===== config.mk =====
export PLATFORM = ihp-sg13g2
export DESIGN_NAME = anode_scanner_flat
export DESIGN_NICKNAME = d
export VERILOG_FILES = /design/src/rtl/anode_scanner_pkg.sv /design/src/rtl/anode_scanner_if.sv /design/src/rtl/anode_scanner_pwm.sv /design/src/rtl/anode_scanner.sv /design/src/flat_wrapper.sv
export SDC_FILE = /design/constraint.sdc
export NUM_CORES = 1
export LEC_CHECK = 0
export BUFFER_PORTS_ARGS = -buffer_cell sg13g2_buf_2
export CAP_MARGIN = 20
export CORE_ASPECT_RATIO = 0.8
export CORE_UTILIZATION = 55
export DETAILED_ROUTE_END_ITERATION = 12
export GPL_ROUTABILITY_DRIVEN = 0
export PLACE_DENSITY = 0.76
export SLEW_MARGIN = 30
export SYNTH_ARGS = -nofsm -noshare
export SYNTH_HDL_FRONTEND = slang
export SYNTH_HIERARCHICAL = 1
export SYNTH_SLANG_ARGS = --single-unit

===== constraint.sdc =====
create_clock -name Clk -period 3.3 [get_ports Clk]
set_input_delay 0.165 -clock Clk [delete_from_list [all_inputs] [get_ports Clk]]
set_output_delay 0.165 -clock Clk [all_outputs]
set_load 0.01 [all_outputs]

===== src/rtl/anode_scanner_pkg.sv =====
// Shared definitions for the anode scanner and the future cathode decoder:
// scan-state enum and set-bit search helpers over a digit mask.
package anode_scanner_pkg;

    typedef enum logic [1:0] {
        IDLE,
        BLANK,
        ON
    } scan_state_e;

    // Helpers work on a mask zero-extended to the widest supported display.
    localparam int MAX_DIGITS = 16;
    localparam int IDX_W      = 4;

    typedef logic [MAX_DIGITS-1:0] mask_t;

    // Index of the lowest set bit among the first n bits (0 if none set).
    function automatic int lowest_set(mask_t m, int n);
        int r;
        r = 0;
        for (int i = MAX_DIGITS - 1; i >= 0; i--) begin
            if (i < n && m[i[IDX_W-1:0]]) r = i;
        end
        return r;
    endfunction

    // Next set bit above cur, wrapping n-1 -> 0; returns cur when it is the
    // only candidate so a single-digit mask reloads the same index.
    function automatic int next_set(mask_t m, int n, int cur);
        int r;
        int j;
        r = cur;
        for (int k = MAX_DIGITS - 1; k >= 1; k--) begin
            if (k < n) begin
                j = (cur + k) % n;
                if (m[j[IDX_W-1:0]]) r = j;
            end
        end
        return r;
    endfunction

endpackage


===== src/rtl/anode_scanner_if.sv =====
// Display-side bundle of the anode scanner: mask/brightness controls in,
// anode enables and digit select/strobe out.
interface anode_scanner_if #(
    parameter int NUM_DIGITS   = 8,
    parameter int BRIGHT_WIDTH = 4
);
    localparam int SEL_W = $clog2(NUM_DIGITS);

    logic [NUM_DIGITS-1:0]   DigitMask;
    logic [BRIGHT_WIDTH-1:0] Brightness;
    logic [NUM_DIGITS-1:0]   Anode;
    logic [SEL_W-1:0]        DigitSel;
    logic                    DigitStrobe;

    // Controller side: owns mask and brightness.
    modport master (
        output DigitMask, Brightness,
        input  Anode, DigitSel, DigitStrobe
    );

    // Scanner side.
    modport slave (
        input  DigitMask, Brightness,
        output Anode, DigitSel, DigitStrobe
    );
endinterface


===== src/rtl/anode_scanner_pwm.sv =====
// Brightness PWM for the anode scanner: a counter that restarts with each
// dwell and a comparator producing the gate for the upcoming cycle.
module scan_pwm #(
    parameter int BRIGHT_WIDTH = 4
) (
    input  logic                    clk,
    input  logic                    rst,
    input  logic                    clear,
    input  logic [BRIGHT_WIDTH-1:0] brightness,
    output logic                    gate
);
    logic [BRIGHT_WIDTH-1:0] pwm_q, pwm_d;

    // Next count and gate; gate is judged on the next count so it lines up
    // with the registered anode it feeds.
    always_comb begin
        pwm_d = clear ? '0 : pwm_q + BRIGHT_WIDTH'(1);
        gate  = (pwm_d < brightness) || (&brightness);
    end

    // PWM counter register.
    always_ff @(posedge clk) begin
        if (rst) pwm_q <= '0;
        else     pwm_q <= pwm_d;
    end
endmodule


===== src/rtl/anode_scanner.sv =====
// Multiplexed common-anode digit scanner: dwell timing, masked digit
// rotation, PWM brightness and active-low registered anode enables.
// Optional ghost blanking at the start of each dwell: GHOST_BLANK_EN.
module anode_scanner
    import anode_scanner_pkg::*;
#(
    parameter int NUM_DIGITS   = 8,
    parameter int DWELL_CYCLES = 100000,
    parameter int BLANK_CYCLES = 1000,
    parameter int BRIGHT_WIDTH = 4
) (
    input  logic          Clk,
    input  logic          Reset,
    anode_scanner_if.slave bus
);
    localparam int SEL_W = $clog2(NUM_DIGITS);
    localparam int CNT_W = $clog2(DWELL_CYCLES);
`ifdef GHOST_BLANK_EN
    localparam bit GHOST = 1'b1;
`else
    localparam bit GHOST = 1'b0;
`endif

    scan_state_e           state_q, state_d;
    logic [SEL_W-1:0]      sel_q, sel_d;
    logic [CNT_W-1:0]      cnt_q, cnt_d;
    logic                  strobe_q, strobe_d;
    logic [NUM_DIGITS-1:0] anode_q, anode_d;
    mask_t                 mask_ext;
    logic                  terminal;
    logic                  pwm_clear;
    logic                  pwm_gate;

    // Next scan state: idle on empty mask, otherwise load/advance at the
    // dwell boundary; state/counter values here are those of the next cycle.
    always_comb begin
        mask_ext                   = '0;
        mask_ext[NUM_DIGITS-1:0]   = bus.DigitMask;
        state_d  = state_q;
        sel_d    = sel_q;
        cnt_d    = cnt_q;
        strobe_d = 1'b0;
        terminal = (int'(cnt_q) == DWELL_CYCLES - 1);
        if (bus.DigitMask == '0) begin
            state_d = IDLE;
            cnt_d   = '0;
        end else begin
            if (state_q == IDLE) begin
                sel_d    = SEL_W'(lowest_set(mask_ext, NUM_DIGITS));
                cnt_d    = '0;
                strobe_d = 1'b1;
            end else if (terminal) begin
                sel_d    = SEL_W'(next_set(mask_ext, NUM_DIGITS, int'(sel_q)));
                cnt_d    = '0;
                strobe_d = 1'b1;
            end else begin
                cnt_d = cnt_q + CNT_W'(1);
            end
            state_d = (GHOST && int'(cnt_d) < BLANK_CYCLES) ? BLANK : ON;
        end
        pwm_clear = (cnt_d == '0);
    end

    scan_pwm #(.BRIGHT_WIDTH(BRIGHT_WIDTH)) u_pwm (
        .clk        (Clk),
        .rst        (Reset),
        .clear      (pwm_clear),
        .brightness (bus.Brightness),
        .gate       (pwm_gate)
    );

    // Anode for the next cycle: only the selected, still-enabled digit may
    // go low, so anode and select always switch on the same edge.
    always_comb begin
        anode_d = '1;
        if (state_d == ON && bus.DigitMask[sel_d] && pwm_gate)
            anode_d = ~(NUM_DIGITS'(1) << sel_d);
    end

    // Scan registers; reset overrides every other event.
    always_ff @(posedge Clk) begin
        if (Reset) begin
            state_q  <= IDLE;
            sel_q    <= '0;
            cnt_q    <= '0;
            strobe_q <= 1'b0;
            anode_q  <= '1;
        end else begin
            state_q  <= state_d;
            sel_q    <= sel_d;
            cnt_q    <= cnt_d;
            strobe_q <= strobe_d;
            anode_q  <= anode_d;
        end
    end

    assign bus.Anode       = anode_q;
    assign bus.DigitSel    = sel_q;
    assign bus.DigitStrobe = strobe_q;
endmodule


===== src/flat_wrapper.sv =====
// flat-port wrapper written by rule: the top's interface ports become plain ports
module anode_scanner_flat import anode_scanner_pkg::*;
#(
    parameter int NUM_DIGITS   = 8,
    parameter int DWELL_CYCLES = 100000,
    parameter int BLANK_CYCLES = 1000,
    parameter int BRIGHT_WIDTH = 4
)
  (Clk, Reset, bus_DigitMask, bus_Brightness, bus_Anode, bus_DigitSel, bus_DigitStrobe);
  anode_scanner_if #(.NUM_DIGITS(NUM_DIGITS), .BRIGHT_WIDTH(BRIGHT_WIDTH)) bus_i ();
  input  logic Clk;
  input  logic Reset;
  input wire logic [$bits(bus_i.DigitMask)-1:0] bus_DigitMask;
  input wire logic [$bits(bus_i.Brightness)-1:0] bus_Brightness;
  output wire logic [$bits(bus_i.Anode)-1:0] bus_Anode;
  output wire logic [$bits(bus_i.DigitSel)-1:0] bus_DigitSel;
  output wire logic [$bits(bus_i.DigitStrobe)-1:0] bus_DigitStrobe;
  assign bus_i.DigitMask = bus_DigitMask;
  assign bus_i.Brightness = bus_Brightness;
  assign bus_Anode = bus_i.Anode;
  assign bus_DigitSel = bus_i.DigitSel;
  assign bus_DigitStrobe = bus_i.DigitStrobe;
  anode_scanner #(.NUM_DIGITS(NUM_DIGITS), .DWELL_CYCLES(DWELL_CYCLES), .BLANK_CYCLES(BLANK_CYCLES), .BRIGHT_WIDTH(BRIGHT_WIDTH)) u_core (.Clk(Clk), .Reset(Reset), .bus(bus_i));
endmodule

==> metrics.yaml, run 1 <==
status: "finished, final reports clean"
hold_class: "in2reg"
syn-cell-area_um2: 4810
drt-metal2-wl_um: 4280
grt_use_metal4_pct: 0
syn_inst: 322
rows: 21
n_tap_cell: 0
ys_seq_elements: 34
grt_util_metal3_pct: 12.9
clock_path_buffers: 2
grt_max_degree: 9
p_leak_nw: 208
finClkSkew_ns: 0.00493
min-delay-start: "Reset"
cellPowerDensity_nw_per_um2: 163
postCtsSetupBuffers: 0
criticalPathCategory: "reg2reg"
dr.pass1.iters: 4
final_area_um2: 5290
ir_drop_uv: 1460
wl_per_cell_um: 22.5
area_delta_synth_final_pct: 9.99
hold_depth: 2
vias_per_cell: 6.24
core_area_um2: 8270
cp_max_fo: 8
drive_above_1_share_pct: 11.8
dieHeight_um: 119
use_metal2_pct: 18.3
rsz0062_at_grt: "no"
cts_tree: "done"
cp-end-kind: "register"
io_buffer_count: 25
cap_viol_max_count: 0
timing.final.crit_share_pct: 80.2
max_slew_margin_pct: 85.5
cts_sinks: 34
synthFlopType: "dfrbpq_1"
setup_violations: 0
grt_pass1_wl_um: 14400
fp.dieArea_um2: 16600
ys_warn_count: 5
grt_pass1_vias: 2415
diodes: 0
overflow: 0
cts_resized: 0
start_util_pct: 58.2
die_w_um: 140
clock.fmax_ghz: 0.378
cts.htree.levels: 3
busiest_layer: "Metal2"
drc: 0
r2r_slack_ns: 0.65
path_clk_slew_ns: 0.04
critPathRequiredTime_ns: 3.38
routed_wl_um: 8950
final_hold_viol_count: 0
ys_types: 39
layout_min_cycle_time_ns: 2.65
min_to: "u_core/state_q[1]"
ant_nets: 0
setup_tns_ns: 0
wl_metal3_um: 4380
rr_startpoint: "u_core/cnt_q[0]"
ys_seq_area_share_pct: 34.6
vias: 2479
grt_usage_pct: 7.62
drv_slew: 0
hpwl_um: 7150
power_mw: 0.861
cts-root-buf: "buf_4"
clk-insertion-delay-late_ns: 0.22
reg2regPathDepth: 16
place_area_um2: 5130
cp_data_arrival_time_ns: 2.73
drv_fanout: 0
holdBufCountCts: 0
avgSynthCellArea_um2: 14.9
antenna_found_initial: 0
wl_metal4_um: 285
pin_count: 26
crit_path_start_kind: "register"
numCtsBuffers: 9
rr_endpoint: "u_core/bus.Anode[4]"
cp-startpoint: "u_core/cnt_q[0]"
worstMarginPinSlew_ns: 0.365
nNetsFinal: 407
drtIter0Drc: 124
==> through the flow <==
stage / cells / utilization [%] / hold slack, ns / setup slack, ns
4_1_cts: 397 / 64.0 / 0.111 / 0.629
5_1_grt: 397 / 64.0 / 0.107 / 0.325
6_report: 397 / 64.0 / 0.115 / 0.653
3_3_place_gp: 382 / 62.1 / 0.296 / 0.814
2_1_floorplan: 354 / - / 0.220 / 1.02
3_5_place_dp: 382 / 62.1 / 0.304 / 0.672
==> area by class of cell <==
type | instances | area, um^2
inverter | 10 | 54.4
tie | 34 | 247
clock inverter | 6 | 32.7
sequential | 34 | 1670
timing repair buffer | 50 | 408
clock buffer | 9 | 131
multi-input combinational | 254 | 2760
fill | 438 | 2970
==> synth_stat cells, drive strengths merged (11+ instances only) <==
cell type,number,area share (%)
and2,13,2.5
a21oi,18,3.5
nor3,21,4.0
mux2,15,5.8
nand4,11,2.5
buf,22,6.7
dfrbpq,34,35
nand2b,11,2.1
nor2,41,6.3
nand2,13,2.0
o21ai,15,2.8
nor2b,13,2.6
==> state kept, by name (all words and copies together), names as in the netlist <==
register / flops
u_core/bus.Anode: 8
u_core/bus.DigitSel: 3
u_core/bus.DigitStrobe: 1
u_core/cnt_q: 17
u_core/state_q: 1
u_core/u_pwm/pwm_q: 4
==> kinds of logic after synthesis <==
group	after synthesis	share of synthesized area, %
AND/OR/NAND/NOR	163	31.6
multiplexers	18	8.18
AO/OA/AOI/OAI	54	11.8
flip-flops	34	34.6
buffers and inverters	32	7.84
other	2	0.302
XOR/XNOR	19	5.73
==> worst max-delay path: stages, from the launching register on <==
cell,delay (ns)
dfrbpq_1,0.22
and4_1,0.19
and2_1,0.17
nand3_1,0.17
nor2_2,0.14
and4_1,0.23
and2_1,0.14
nand3_1,0.13
o21ai_1,0.18
buf_1,0.20
nor3_1,0.08
o21ai_1,0.05
a22oi_1,0.08
o21ai_1,0.09
nor2b_1,0.14
nor2b_2,0.17
nand4_1,0.14
==> report_power, final <==
group          total (mW)  switching [mW]  internal [mW]
registers           0.554         0.00389          0.550
clock network       0.202          0.0965          0.105
logic               0.106          0.0620         0.0437
==> layer usage <==
layer,vias up,share of wire (%)
Metal1,1279,-
Metal2,1116,48
Metal3,84,49
Metal4,0,3.2
Metal5,-,0
==> cells in the final DEF, fill, tap and decap left out, types with 2 or more instances in the layout <==
cell type,count
nor2_1,40
buf_1,25
a21o_1,5
dfrbpq_1,34
and4_1,3
nand3b_1,6
o21ai_1,15
nand4_1,11
and2_2,2
and3_1,4
mux2_2,4
nand3_1,8
or3_1,3
nor3_1,21
xnor2_1,9
mux2_1,11
or2_1,4
nand2b_1,11
inv_1,16
buf_2,25
nor2b_1,11
and2_1,11
nand2_1,12
nor4_1,9
buf_4,9
mux4_1,3
a22oi_1,9
tiehi,34
nor2b_2,2
xor2_1,10
a21oi_1,17
a221oi_1,7
==> worst max-delay path by stage <==
| stage | slack [ns] | endpoint |
|---|---|---|
| final | 0.65 | u_core/bus.Anode[4] |
| after global routing | 0.32 | u_core/bus.Anode[4] |
| after CTS | 0.63 | u_core/bus.Anode[4] |
| after detailed placement | 0.67 | u_core/bus.Anode[5] |
| after global placement | 0.81 | u_core/bus.Anode[6] |
| after floorplan | 1.02 | u_core/bus.Anode[4] |
No activity file was read; power rests on OpenSTA's default activity.
==> run 2, diff against run 1 <==
--- a/config.mk
+++ b/config.mk
@@ -11,7 +11,7 @@
 export CORE_UTILIZATION = 55
 export DETAILED_ROUTE_END_ITERATION = 12
 export GPL_ROUTABILITY_DRIVEN = 0
-export PLACE_DENSITY = 0.76
+export PLACE_DENSITY = 0.79
 export SLEW_MARGIN = 30
 export SYNTH_ARGS = -nofsm -noshare
 export SYNTH_HDL_FRONTEND = slang
==> constraint.sdc (replaced) <==
create_clock -name Clk -period 2.1 [get_ports Clk]
set_input_delay 0.105 -clock Clk [delete_from_list [all_inputs] [get_ports Clk]]
set_output_delay 0.105 -clock Clk [all_outputs]
set_load 0.01 [all_outputs]
==> metrics.yaml, run 2 (synthesis gave the netlist of run 1 again) <==
status: "finished with violations"
failed_checks: "negative setup slack"
multi_input_area_um2: 2770  # +0.40%
fillers: 406  # -7.3%
cp_max_fo: 6  # -2
path_clk_slew_ns: 0.04  # about the same
p_int_mw: 1.11  # +59%
drtIter0Drc: 200  # +61%
cp_slowest_stage_delay_ns: 0.19  # -0.04 ns
area_delta_synth_final_pct: 19.0
holdBufCountCts: 0  # unchanged
switching_share_pct: 20.3  # +1.4 points
clk-insertion-delay-late_ns: 0.24  # +0.02 ns
crit_family: "simple AND/OR/NAND/NOR gates"
drv_slew: 0  # unchanged
fin_ws_ns: -0.115  # -0.768 ns
ant_nets: 0  # unchanged
cap_viol_max_count: 0  # unchanged
power_mw: 1.39  # +61%
utilization_pct: 69.3  # +5.3 points
clock_power_share_pct: 24.5  # +1.1 points
p_switching_mw: 0.282  # +73%
pwr-share-comb_pct: 12.8  # +0.5 points
diodes: 0  # unchanged
routed_wl_um: 11100  # +24%
grt_max_degree: 9  # unchanged
fp.dieArea_um2: 16600  # unchanged
top_register: "u_core/cnt_q"
min-delay-start: "Reset"
dieHeight_um: 119  # unchanged
die_w_um: 140  # unchanged
timing.final.crit_share_pct: 105  # +25 points
regArea_um2: 1670  # +0.44%
final_hold_viol_count: 0  # unchanged
n_tap_cell: 0  # unchanged
max_slew_margin_pct: 87.0  # +1.5 points
criticalPathCategory: "reg2reg"
vias: 2856  # +15%
cp-end-kind: "register"
drc: 0  # unchanged
hpwl_um: 7860  # +9.9%
finClkSkew_ns: 0.00917  # +0.00424 ns
wl_per_cell_um: 24.9  # +10%
cts.htree.levels: 3  # unchanged
crit_path_start_kind: "register"
clock_path_buffers: 2  # unchanged
rows: 21  # unchanged
worstPathCellList: "and4_1 -> and2_1 -> nand3_1 -> nor2_2 -> and4_1 -> and2_1 -> buf_1 -> nand3_1 -> o21ai_1 -> buf_2 -> nor2b_2 -> a21oi_2 -> or3_1 -> a22oi_1 -> o21ai_1 -> nor2b_2 -> nor2b_2 -> nand4_1"
whs_ns: 0.0373  # -0.0773 ns
p_seq_share_pct: 62.7  # -1.6 points
layout_min_cycle_time_ns: 2.21  # -0.432 ns
setup_violations: 8  # +8
overflow: 0  # unchanged
largest_register_ffs: 17  # unchanged
rsz0062_at_grt: "yes"
stdcell_count: 446  # +12%
pre_cts_ws_ns: -0.0775  # -0.749 ns
nNetsFinal: 455  # +12%
cp_common_cell: "nor2b_2"
place_area_um2: 5320  # +3.6%
cts_tree: "done"
cellPowerDensity_nw_per_um2: 243  # +49%
hold_class: "in2reg"
cp_data_arrival_time_ns: 2.30  # -0.43 ns
crit_buf_inv: 2  # +1
grt_pass1_vias: 2930  # +21%
worstMarginPinSlew_ns: 0.326  # -0.0383 ns
rr_startpoint: "u_core/cnt_q[2]"
cts-root-buf: "buf_4"
setup_tns_ns: -0.737  # -0.737 ns
pin_count: 26  # unchanged
start_util_pct: 58.2  # unchanged
p_leak_nw: 190  # -8.8%
antenna_found_initial: 0  # unchanged
grt_usage_pct: 9.69  # +2.1 points
placed_cells: 400  # +4.7%
critPathRequiredTime_ns: 2.19  # -1.19 ns
ir_drop_uv: 2030  # +39%
core_area_um2: 8270  # unchanged
cts_sinks: 34  # unchanged
final_area_um2: 5730  # +8.2%
vias_per_cell: 6.40  # +2.6%
dr.pass1.iters: 5  # +1
final_cell_mix: "buf_1 (67), nor2_1 (40), tiehi (34), dfrbpq_1 (30), buf_2 (28)"
numCtsBuffers: 9  # unchanged
cp-startpoint: "u_core/cnt_q[2]"
critPathSlowestCell: "dfrbpq_2"
final_common_cell: "buf_1"
drive_above_1_share_pct: 13.7  # +1.8 points
drv_fanout: 0  # unchanged
grt_pass1_wl_um: 18000  # +25%
clock.fmax_ghz: 0.451  # +19%
io_buffer_count: 25  # unchanged
-- run 2: final timing paths --
path,to,slack (ns),cells past startpoint
max,u_core/bus.Anode[5],-0.11,18
min reg2reg,u_core/cnt_q[4],0.33,2
min,u_core/state_q[1],0.04,2
max reg2reg,u_core/bus.Anode[5],-0.11,18
-- run 2: power groups by stage --
stage	sequential (mW)	clock [mW]	combinational [mW]
after detailed placement	0.881	0	0.169
after floorplan	0.880	0	0.128
after global routing	0.871	0.375	0.194
after CTS	0.871	0.342	0.170
final	0.871	0.341	0.178
after global placement	0.880	0	0.166
-- run 2: repair_timing --
action                                  4_1_cts  5_1_grt
resized for setup                             3        4
pin swaps                                     5        3
endpoints found under the setup margin        8       13
setup buffers                                34        7
-- run 2: final cells by class --
class	count	share of cell area, %
Multi-Input combinational cell	254	48.3
Clock buffer	10	2.41
Tie cell	34	4.31
Timing Repair Buffer	98	14.3
Inverter	10	0.950
Sequential cell	34	29.2
Clock inverter	6	0.570
-- run 2: worst register-to-register path: cells and delay by family (launching register included) --
family | cells | stage delay, ns
AOI/OAI and AO/OA | 4 | 0.32
buffers and inverters | 2 | 0.20
and+or+nand+nor | 12 | 1.38
DFF | 1 | 0.19
-- run 2: metal layers --
| layer | vias to the layer above | track usage [%] | wire, um |
|---|---|---|---|
| Metal2 | 1306 | 22.8 | 5060 |
| Metal3 | 154 | 15.5 | 4950 |
| Metal5 | - | 0.108 | 84 |
| Metal1 | 1386 | - | - |
| Metal4 | 10 | 1.51 | 997 |
==> run 3, diff against run 2 <==
--- a/config.mk
+++ b/config.mk
@@ -5,10 +5,11 @@
 export SDC_FILE = /design/constraint.sdc
 export NUM_CORES = 1
 export LEC_CHECK = 0
+export ABC_AREA = 1
 export BUFFER_PORTS_ARGS = -buffer_cell sg13g2_buf_2
 export CAP_MARGIN = 20
 export CORE_ASPECT_RATIO = 0.8
-export CORE_UTILIZATION = 55
+export CORE_UTILIZATION = 54
 export DETAILED_ROUTE_END_ITERATION = 12
 export GPL_ROUTABILITY_DRIVEN = 0
 export PLACE_DENSITY = 0.79
==> metrics.yaml, run 3 <==
ir_drop_uv: 3050  # +50%
fin_ws_ns: -0.422  # -0.307 ns
final_hold_viol_count: 0  # unchanged
synth_area_leaders: "dfrbpq_1 (39%), nand2_1 (13%), nor2_1 (9.4%)"
rr_endpoint: "u_core/cnt_q[2]"
drv_fanout: 0  # unchanged
cp-startpoint: "u_core/cnt_q[0]"
vias: 2892  # +1.3%
drc: 0  # unchanged
max_slew_margin_pct: 87.7  # +0.76 points
min-delay-start: "Reset"
cp_common_cell: "buf_1"
syn_inst: 347  # +7.8%
grt_usage_pct: 9.32  # -0.37 points
hold_class: "in2reg"
synthMostInstantiatedCell: "nand2_1"
status: "finished with violations"
diodes: 0  # unchanged
power_mw: 1.42  # +2.1%
largest_register_ffs: 17  # unchanged
failed_checks: "negative setup slack"
regArea_um2: 1670  # -0.22%
routed_wl_um: 10700  # -3.4%
synth.top_cell.area_share_pct: 38.5  # +3.9 points
ys_warn_count: 5  # unchanged
final_cell_mix: "buf_1 (102), nand2_1 (71), nor2_1 (53), inv_1 (39), tiehi (34)"
numCtsBuffers: 9  # unchanged
worstMarginPinSlew_ns: 0.307  # -0.0190 ns
synth_mux_area_share_pct: 0  # -8.2 points
drv_slew: 0  # unchanged
clk-insertion-delay-late_ns: 0.22  # -0.02 ns
critPathSlowestCell: "dfrbpq_2"
cp_data_arrival_time_ns: 2.61  # +0.31 ns
clock_path_buffers: 2  # unchanged
cp_slowest_stage_delay_ns: 0.20  # about the same
cts-root-buf: "buf_4"
finClkSkew_ns: 0.00683  # -0.00234 ns
crit_path_start_kind: "register"
synth_top_area_cell: "dfrbpq_1"
grt_max_degree: 9  # unchanged
criticalPathCategory: "reg2reg"
ys_seq_elements: 34  # unchanged
cellPowerDensity_nw_per_um2: 248  # +2.2%
synthXorXnorAreaFrac_pct: 2.01  # -3.7 points
min_to: "u_core/u_pwm/pwm_q[3]"
drtIter0Drc: 227  # +14%
grt_pass1_wl_um: 16200  # -10%
layout_min_cycle_time_ns: 2.52  # +0.307 ns
ys_seq_area_share_pct: 38.5  # +3.9 points
synth_compound_area_share_pct: 6.21  # -5.6 points
cts_tree: "done"
cap_viol_max_count: 0  # unchanged
reg2regPathDepth: 32  # +14
top_register: "u_core/cnt_q"
fillers: 351  # -14%
die_w_um: 135  # -3.2%
synth_simple_gate_area_share_pct: 43.6  # +12 points
synthFlopType: "dfrbpq_1"
r2r_slack_ns: -0.42  # -0.31 ns
synth_comb_area_leader: "simple AND/OR/NAND/NOR gates"
dr.pass1.iters: 4  # -1
avgSynthCellArea_um2: 12.5  # -17%
pin_count: 26  # unchanged
hpwl_um: 6460  # -18%
grt_pass1_vias: 2804  # -4.3%
final_common_cell: "buf_1"
wl_per_cell_um: 20.4  # -18%
cp_max_fo: 2  # -4
drive_above_1_share_pct: 19.1  # +5.4 points
whs_ns: 0.0403  # +0.00301 ns
cp-end-kind: "register"
nNetsFinal: 534  # +17%
wl_metal4_um: 1100  # +10%
drt-metal2-wl_um: 5040  # -0.30%
p_leak_nw: 140  # -26%
clock.fmax_ghz: 0.396  # -12%
synth_commonest_cells: "nand2_1 (75), nor2_1 (56), inv_1 (36)"
core_area_um2: 7510  # -9.2%
n_tap_cell: 0  # unchanged
syn-cell-area_um2: 4330  # -10%
rr_startpoint: "u_core/cnt_q[0]"
io_buffer_count: 25  # unchanged
dieHeight_um: 115  # -3.1%
fp.dieArea_um2: 15500  # -6.2%
cts.htree.levels: 3  # unchanged
start_util_pct: 57.6  # -0.63 points
wl_metal3_um: 4570  # -7.7%
ant_nets: 0  # unchanged
overflow: 0  # unchanged
timing.final.crit_share_pct: 120  # +15 points
area_delta_synth_final_pct: 32.4
antenna_found_initial: 0  # unchanged
path_clk_slew_ns: 0.04  # about the same
cts_sinks: 34  # unchanged
multi_input_area_um2: 2300  # -17%
hold_depth: 2  # unchanged
rows: 20  # -4.8%
critPathRequiredTime_ns: 2.19  # about the same
vias_per_cell: 5.52  # -14%
rsz0062_at_grt: "yes"
ys_types: 28  # -28%
setup_violations: 11  # +3
## run 3: how the worst max path moves through the flow
stage          slack [ns]                   to
2_1_floorplan       -0.07  u_core/bus.Anode[1]
3_3_place_gp        -0.05  u_core/bus.Anode[1]
3_5_place_dp        -0.14  u_core/bus.Anode[1]
4_1_cts             -0.15  u_core/bus.Anode[6]
5_1_grt             -0.62  u_core/bus.Anode[6]
6_report            -0.42      u_core/cnt_q[2]
## run 3: cell type report
class / instances / share of cell area (%)
clock buffer: 9 / 2.28
clock inverter: 6 / 0.570
timing repair buffer: 136 / 18.6
inverter: 47 / 4.91
multi-input combinational: 258 / 40.2
sequential: 34 / 29.2
tie: 34 / 4.31
## run 3: worst max-delay path: cells and delay by family, from the launching register on
| family | cells | cell delay (ns) |
|---|---|---|
| buf+inv | 29 | 2.00 |
| flops | 1 | 0.20 |
| simple gates | 3 | 0.19 |
## run 3: logic make-up after synthesis
| family | Yosys count |
|---|---|
| AOI/OAI and AO/OA | 28 |
| xor gates and xnor gates | 6 |
| buffers and inverters | 53 |
| DFF | 34 |
| other | 2 |
| and+or+nand+nor | 224 |
## run 3: layer usage
metal	track usage, %	share of wire [%]
Metal2	22.8	47
Metal3	14.4	43
Metal4	1.22	10
Metal5	0	0
## run 3: power by group
part / internal, mW / switching [mW]
clock network: 0.166 / 0.167
logic: 0.0739 / 0.138
registers: 0.867 / 0.00791
total: 1.11 / 0.313
## run 3: what timing repair did
| item | 4_1_cts | 5_1_grt |
|---|---|---|
| pin swaps | 9 | 12 |
| endpoints found under the setup margin | 8 | 14 |
| gates resized for setup | 8 | 11 |
| setup buffers | 63 | 40 |
| hold buffers | 0 | 0 |
## run 3: through the flow
| stage | cells | util (%) | cell area [um^2] | TNS (ns) | worst slack [ns] |
|---|---|---|---|---|---|
| after floorplan | 379 | - | 4580 | -0.484 | -0.0674 |
| after global placement | 434 | 65.7 | 4940 | -0.256 | -0.0531 |
| after detailed placement | 434 | 65.7 | 4940 | -0.972 | -0.137 |
| after CTS | 512 | 74.4 | 5590 | -1.48 | -0.152 |
| after global routing | 524 | 76.2 | 5730 | -6.88 | -0.621 |
| final | 524 | 76.2 | 5730 | -3.90 | -0.422 |
